### src/rtl/lut_func_engine.sv
// lut_func_engine: programmable N_IN-input boolean function unit.
// The function lives in a 2**N_IN-bit truth table; bit i holds f(vec == i).
// Vectors flow through a two-stage valid/ready pipeline. The table is reloaded
// through a chunked config handshake into a shadow copy, then committed in one cycle.
// Optional feature macro: LUT_HIT_COUNT_EN enables the saturating hit counter;
// without it hit_count is tied to zero.
//
// state     | meaning
// ----------+-----------------------------------------------------------
// ST_IDLE   | no load in progress; cfg_valid ignored
// ST_LOAD   | collecting beats into shadow, lowest chunk first
// ST_COMMIT | one cycle: shadow copied to active table, cfg_done pulsed

module lut_func_engine #(
    parameter int                      N_IN        = 4,
    parameter int                      CFG_W       = 8,
    parameter logic [(2**N_IN)-1:0]    RESET_TABLE = 16'hAA45,
    parameter int                      CNT_W       = 16
) (
    input  logic             clk,
    input  logic             rst_n,
    input  logic             in_valid,
    output logic             in_ready,
    input  logic [N_IN-1:0]  in_vec,
    output logic             out_valid,
    input  logic             out_ready,
    output logic             out_f,
    output logic [N_IN-1:0]  out_vec,
    input  logic             cfg_start,
    input  logic             cfg_valid,
    output logic             cfg_ready,
    input  logic [CFG_W-1:0] cfg_data,
    output logic             cfg_busy,
    output logic             cfg_done,
    output logic [CNT_W-1:0] hit_count
);

    localparam int TABLE_W = 2**N_IN;
    localparam int BEATS   = TABLE_W / CFG_W;
    localparam int K_W     = (BEATS > 1) ? $clog2(BEATS) : 1;

    typedef enum logic [1:0] {
        ST_IDLE   = 2'd0,
        ST_LOAD   = 2'd1,
        ST_COMMIT = 2'd2
    } cfg_state_e;

    cfg_state_e                    state_q, state_d;
    logic [K_W-1:0]                k_q, k_d;
    logic [BEATS-1:0][CFG_W-1:0]   shadow_q, shadow_d;
    logic [TABLE_W-1:0]            active_q, active_d;

    logic                          s1_valid_q, s1_valid_d;
    logic [N_IN-1:0]               s1_vec_q, s1_vec_d;
    logic                          out_valid_q, out_valid_d;
    logic [N_IN-1:0]               out_vec_q, out_vec_d;
    logic                          out_f_q, out_f_d;
    logic                          adv;

    // Pipeline advance: both stages move together whenever the output slot frees up.
    // The lookup uses the active table of the advancing cycle, so a commit edge
    // still evaluates with the old table.
    always_comb begin
        adv         = ~out_valid_q | out_ready;
        s1_valid_d  = s1_valid_q;
        s1_vec_d    = s1_vec_q;
        out_valid_d = out_valid_q;
        out_vec_d   = out_vec_q;
        out_f_d     = out_f_q;
        if (adv) begin
            s1_valid_d  = in_valid;
            if (in_valid) begin
                s1_vec_d = in_vec;
            end
            out_valid_d = s1_valid_q;
            out_vec_d   = s1_vec_q;
            out_f_d     = active_q[s1_vec_q];
        end
    end

    // Pipeline registers.
    always_ff @(posedge clk or negedge rst_n) begin
        if (!rst_n) begin
            s1_valid_q  <= 1'b0;
            s1_vec_q    <= '0;
            out_valid_q <= 1'b0;
            out_vec_q   <= '0;
            out_f_q     <= 1'b0;
        end else begin
            s1_valid_q  <= s1_valid_d;
            s1_vec_q    <= s1_vec_d;
            out_valid_q <= out_valid_d;
            out_vec_q   <= out_vec_d;
            out_f_q     <= out_f_d;
        end
    end

    assign in_ready  = adv;
    assign out_valid = out_valid_q;
    assign out_vec   = out_vec_q;
    assign out_f     = out_f_q;

    // Config FSM next-state and outputs. A start in LOAD restarts at chunk 0 and
    // drops any beat presented alongside it; a start in COMMIT is ignored.
    always_comb begin
        state_d   = state_q;
        k_d       = k_q;
        shadow_d  = shadow_q;
        active_d  = active_q;
        cfg_ready = 1'b0;
        cfg_busy  = 1'b0;
        cfg_done  = 1'b0;
        case (state_q)
            ST_IDLE: begin
                if (cfg_start) begin
                    state_d = ST_LOAD;
                    k_d     = '0;
                end
            end
            ST_LOAD: begin
                cfg_ready = 1'b1;
                cfg_busy  = 1'b1;
                if (cfg_start) begin
                    k_d = '0;
                end else if (cfg_valid) begin
                    shadow_d[k_q] = cfg_data;
                    if (k_q == K_W'(BEATS - 1)) begin
                        state_d = ST_COMMIT;
                    end else begin
                        k_d = k_q + K_W'(1);
                    end
                end
            end
            ST_COMMIT: begin
                cfg_busy = 1'b1;
                cfg_done = 1'b1;
                active_d = shadow_q;
                k_d      = '0;
                state_d  = ST_IDLE;
            end
            default: begin
                state_d = ST_IDLE;
                k_d     = '0;
            end
        endcase
    end

    // Config state, beat index, shadow and active tables.
    always_ff @(posedge clk or negedge rst_n) begin
        if (!rst_n) begin
            state_q  <= ST_IDLE;
            k_q      <= '0;
            shadow_q <= '0;
            active_q <= RESET_TABLE;
        end else begin
            state_q  <= state_d;
            k_q      <= k_d;
            shadow_q <= shadow_d;
            active_q <= active_d;
        end
    end

`ifdef LUT_HIT_COUNT_EN
    logic [CNT_W-1:0] hit_q, hit_d;

    // Hit counter: saturating count of delivered ones; a commit clears it and
    // takes priority over a simultaneous hit.
    always_comb begin
        hit_d = hit_q;
        if (state_q == ST_COMMIT) begin
            hit_d = '0;
        end else if (out_valid_q && out_ready && out_f_q && !(&hit_q)) begin
            hit_d = hit_q + CNT_W'(1);
        end
    end

    // Hit counter register.
    always_ff @(posedge clk or negedge rst_n) begin
        if (!rst_n) begin
            hit_q <= '0;
        end else begin
            hit_q <= hit_d;
        end
    end

    assign hit_count = hit_q;
`else
    assign hit_count = '0;
`endif

endmodule
### config.mk
export PLATFORM = asap7
export DESIGN_NAME = lut_func_engine
export DESIGN_NICKNAME = d
export VERILOG_FILES = /design/src/rtl/lut_func_engine.sv
export SDC_FILE = /design/constraint.sdc
export NUM_CORES = 1
export LEC_CHECK = 0
export ABC_AREA = 1
export BUFFER_PORTS_ARGS = -buffer_cell BUFx2_ASAP7_75t_R
export CAP_MARGIN = 20
export CELL_PAD_IN_SITES_DETAIL_PLACEMENT = 1
export CELL_PAD_IN_SITES_GLOBAL_PLACEMENT = 1
export CORE_UTILIZATION = 45
export CORNER = TC
export CTS_BUF_LIST = BUFx16f_ASAP7_75t_R
export DETAILED_ROUTE_END_ITERATION = 6
export HOLD_SLACK_MARGIN = 8.0
export MAX_ROUTING_LAYER = M5
export PLACE_DENSITY_LB_ADDON = 0.1
export SYNTH_ARGS = -nofsm -noshare
export SYNTH_HDL_FRONTEND = slang
export SYNTH_SLANG_ARGS = --single-unit
### constraint.sdc
# times in ps, capacitances in fF
create_clock -name clk -period 281 [get_ports clk]
set_clock_uncertainty 15 [all_clocks]
set_input_delay 84.3 -clock clk [delete_from_list [all_inputs] [get_ports clk]]
set_output_delay 84.3 -clock clk [all_outputs]
set_load 2 [all_outputs]
## After elaboration in Yosys (flattened, before gate mapping)

Cells that the tools add are included.

| storage, ports and cells | value |
|---|---|
| register bits after elaboration | 46 |
| input port bits | 18 |
| word-level logic and storage cells | 49 |

| cells by class | value |
|---|---|
| $add $sub $neg | 1 |
| magnitude comparators | 3 |
| equality and inequality tests | 7 |
| multiplexer cells | 18 |
| bitwise operators | 3 |
| reductions and logical operators | 7 |

Operators by type and width:

| kind | count |
|---|---|
| $bwmux 16 | 1 |
| $demux 8 s1 | 1 |
| $mux 1 | 8 |
| $mux 2 | 4 |
| $mux 8 | 1 |
| $ne 2x2->1 const B | 4 |
| $lt 4x5->1 const B | 1 |
| $bmux 1 s4 | 1 |
| $pmux 2 s2 | 1 |
| $reduce_and 2->1 | 2 |
| $reduce_and 4->1 | 1 |
| $ne 3x3->1 const B | 1 |
| $reduce_and 3->1 | 1 |
| $eq 2x1->1 const B | 1 |
| $eq 2x2->1 const B | 1 |
| $logic_not 2->1 | 1 |
| $lt 1x2->1 const B | 1 |
| $not 1->1 | 2 |
| $pmux 1 s2 | 1 |
| $reduce_or 2->1 | 1 |
| $add 1x1->1 const B | 1 |
| $ge 1x1->1 const B | 1 |
| $logic_and 1x1->1 | 1 |
| $or 1x1->1 | 1 |

## Depth between registers and ports, before layout

| logic depth | value |
|---|---|
| word-level depth | 5 |
| depth in mapped cells | 8 |

## Least setup slack after synthesis

OpenSTA, ideal clock, no wires.

| path | value |
|---|---|
| path type | register -> output |
| from | register state_q[1] |
| to | output cfg_busy |
| arrival time | 166.9 ps |
| data required time | 181.7 ps |
| slack | 14.8 ps |
| cell stages (with the launch flop) | 4 |
| cells stage by stage | DFFASRHQNx1 > INVx1 > NOR2x1 > OR2x2 |

| between the ends | value |
|---|---|
| word-level cells in the longest chain between the ends | 3 |

Ends and longest elaborated chain:

| what | RTL line | source |
|---|---|---|
| start, declared | 48 | `cfg_state_e state_q, state_d;` |
| start signal, assigned | 156 | `state_q <= state_d;` |
| $eq 2x1->1 / $eq 2x2->1 (equally long branches) | 113 | `case (state_q)` |
| $reduce_or 2->1 (no source line) (*) | n/a |  |
| $mux 1 (*) | 113 |  |
| end, declared | 33 | `output logic cfg_busy,` |

Mark *: on every way between the ends. The rest lies on a longest branch, timed or not.

## Worst setup path in the final report

Same ends and word-level chain as after synthesis.

==> summary.txt <==
Die
  • Core Area: 71.0 um^2
  • I/O pins: 44
  • Die W: 10.5 um
  • Initial Util: 0.462
  • Rows: 31
  • DIE AREA: 111 um^2
  • Die Ht: 10.5 um

Routing
  • Initial DRC count: 28
  • Router iterations before antenna repair: 2
  • Remaining DRCs: 0
  • DR vias: 1969
  • M2 WL: 226 um
  • Via-to-Cell Ratio: 5.47
  • M3 Wirelength: 264 um
  • Wire length on M4: 32 um
  • Post-Route WL: 544 um
  • ANT nets after route: 0
  • Drt wl/cell: 1.51 um

Synthesis
  • Flip-flop and latch count after synthesis: 46
  • Synth Instances: 221
  • Unique masters post-synth: 19
  • Synth area leaders: DFFASRHQNx1, AO21x1, NOR2x1
  • Post-synth top area share: 0.532
  • Mapped cell area: 32.8 um^2
  • Post-Syn Area per Cell: 0.148 um^2
  • Synth area leader: DFFASRHQNx1
  • Sequential-to-total area share from yosys stat: 0.532
  • Syn. warnings: 1

Power
  • P_leak: 24.1 nW
  • Clock group share of total power: 0.302
  • P per Cell Area: 16300 nW/um^2
  • Final Power: 0.642 mW
  • Switching power: 0.199 mW
  • Net Sw Frac: 0.310
  • Combinational cell fraction of total power: 0.267
  • VDD IR-drop max: 4.55 mV
  • Reg power frac: 0.432
  • P_int: 0.443 mW

Finish
  • Cell Count, Final, Fillers Out: 360
  • Fraction of layout cells with a size suffix above 1: 0.174
  • Area Overhead vs Synth: 20.3%
  • Register area: 17.4 um^2
  • Post-Route Utilization: 0.555
  • Footprint of the multi-input gates: 11.5 um^2
  • Fin nets: 316
  • Number of fill cells in the layout: 507
  • Number of diodes: 0

Critical path
  • CP max FO: 4
  • Setup CP Type: reg -> out
  • Required time of the worst setup path: 182 ps
  • Critical Path AT: 191 ps
  • Kind of end point of the critical path: output port
  • Worst Setup SP: state_q[1]
  • Crit Reg-Reg Startpoint: s1_vec_q[0]
  • Crit start category: flip-flop

Place
  • GP Congestion: 0.560
  • Inst Count DP: 351
  • DPL Wire Length: 420 um
  • # port buffers: 27

STA
  • Final setup vio count: 1
  • Slew HR: 0.560
  • Final hold violations: 0
  • RSZ-0062 raised after global routing: yes
  • Fmax: 3450 MHz
  • Fin crit share: 1.03
  • Worst slew pin tran: 141 ps
  • Minimum clock period: 290 ps
  • Setup slack after layout: -8.85 ps
  • Fin. max-slew vios: 0

Status
  • Failing checks: negative setup slack
  • Status: complete, but fails checks

Worst hold path
  • Hold Crit Class: reg -> reg
  • Worst hold start: s1_valid_q

Global routing
  • Remaining Overflow, GRT: 0
  • Largest net degree at the start of global routing: 30
  • Vias in the first global route: 1960
  • Overall routing resource usage: 0.0838
  • First-pass GRT wire length: 909 um

Clocking
  • CTS max path bufs: 2
  • CTS Hold Bufs: 0
  • TritonCTS clock tree: done
  • Root Buffer: BUFx16f
  • CTS Buf Count: 5
  • H-tree Lvls: 2
  • Clk slew on worst S/H paths: 11 ps
  • Clk sink count: 46
  • Skew-Pair Late Insertion Delay: 40 ps

Job
  • Total of max-cap violations: 0
[worst max-delay path: stages, from the launching register on]
cell         delay, ps
DFFASRHQNx1         70
INVx1               22
NOR2x1              15
OR2x2               24
BUFx3               19
[path summary, 6_finish.rpt]
check                              end  slack, ps  cells past startpoint
hold reg to reg              out_valid         40                      1
setup reg to reg                 out_f         47                      7
setup / recovery              cfg_busy         -9                      4
max in group asynchronous  shadow_q[0]        119                      2
min in group asynchronous  active_q[5]         52                      1
hold / removal               out_valid         40                      1
[stage by stage]
step           setup WS [ps]  setup TNS (ps)  area (um^2)  hold slack [ps]
3_5_place_dp            21.9               0         37.5             40.8
6_report               -8.85           -8.85         39.4             40.0
5_1_grt                -16.6           -16.6         39.4             42.5
4_1_cts                -10.6           -10.6         39.4             40.4
2_1_floorplan           14.8               0         35.4             38.9
3_3_place_gp            24.0               0         37.5             39.9
[synth_stat cells]
cell type	n
OR2x2	3
AO21x2	1
AND2x2	2
INVx1	21
AND3x1	4
AO21x1	42
NAND2x1	4
BUFx12f	2
TIELOx1	1
AOI211x1	2
BUFx6f	2
DFFASRHQNx1	46
TIEHIx1	1
BUFx3	3
NOR2x1	37
BUFx2	21
OAI21x1	14
INVx2	3
AOI21x1	12
[state kept, by name, indices dropped and copies added (netlist names)]
signal,flops
active_q,16
shadow_q,16
out_vec,4
s1_vec_q,4
state_q,2
k_q,1
out_f,1
out_valid,1
s1_valid_q,1
[cells by family (layout without fill, tap and decap cells)]
family	after synthesis	after routing	share of synthesized area
buffers and inverters	52	69	0.113
other	2	62	0.00267
AND/OR/NAND/NOR	50	50	0.134
flip-flops	46	46	0.532
AO/OA/AOI/OAI	71	71	0.219
[layer usage]
| layer | vias to the layer above | global-route usage | part of all wire |
|---|---|---|---|
| M4 | 24 | 0.0217 | 0.059 |
| M2 | 1083 | 0.141 | 0.42 |
| M6 | 0 | - | 0 |
| M7 | - | - | 0 |
| M3 | 86 | 0.127 | 0.49 |
| M1 | 776 | - | - |
| M5 | 0 | 0.0245 | 0.040 |
[power by group through the flow]
| stage | sequential, mW | clock [mW] | combinational (mW) |
|---|---|---|---|
| after global placement | 0.281 | 0 | 0.168 |
| after global routing | 0.281 | 0.202 | 0.182 |
| after floorplan | 0.273 | 0 | 0.150 |
| after detailed placement | 0.281 | 0 | 0.169 |
| final | 0.277 | 0.194 | 0.171 |
| after CTS | 0.278 | 0.196 | 0.173 |
[layout by cell type, fill, tap and decap left out]
master       instances
AO21x1              42
BUFx3                9
BUFx2               26
DFFASRHQNx1         46
BUFx6f               3
OAI21x1             14
AND2x2               2
AOI211x1             2
OR2x2                3
NAND2x1              4
AND3x1               4
INVx1               23
BUFx16f              5
NOR2x1              37
AOI21x1             12
AO21x2               1
INVx2                3
TIEHIx1             46
TIELOx1             16
[timing repair]
action                     in CTS  in global routing
setup buffers                   2                  0
setup endpoints to repair       1                  1
resized for setup               1                  0
cloned                          0                  0
[final cells by class]
type / count / area share
inverters: 24 / 0.0278
tie cells: 62 / 0.0688
repair buffers: 38 / 0.0792
clock buffers: 5 / 0.0407
clock inverters: 2 / 0.00222
flip-flops and latches: 46 / 0.443
multi-input cells: 121 / 0.293
well taps: 62 / 0.0459
Note: power is estimated with default switching activity, not from simulation.
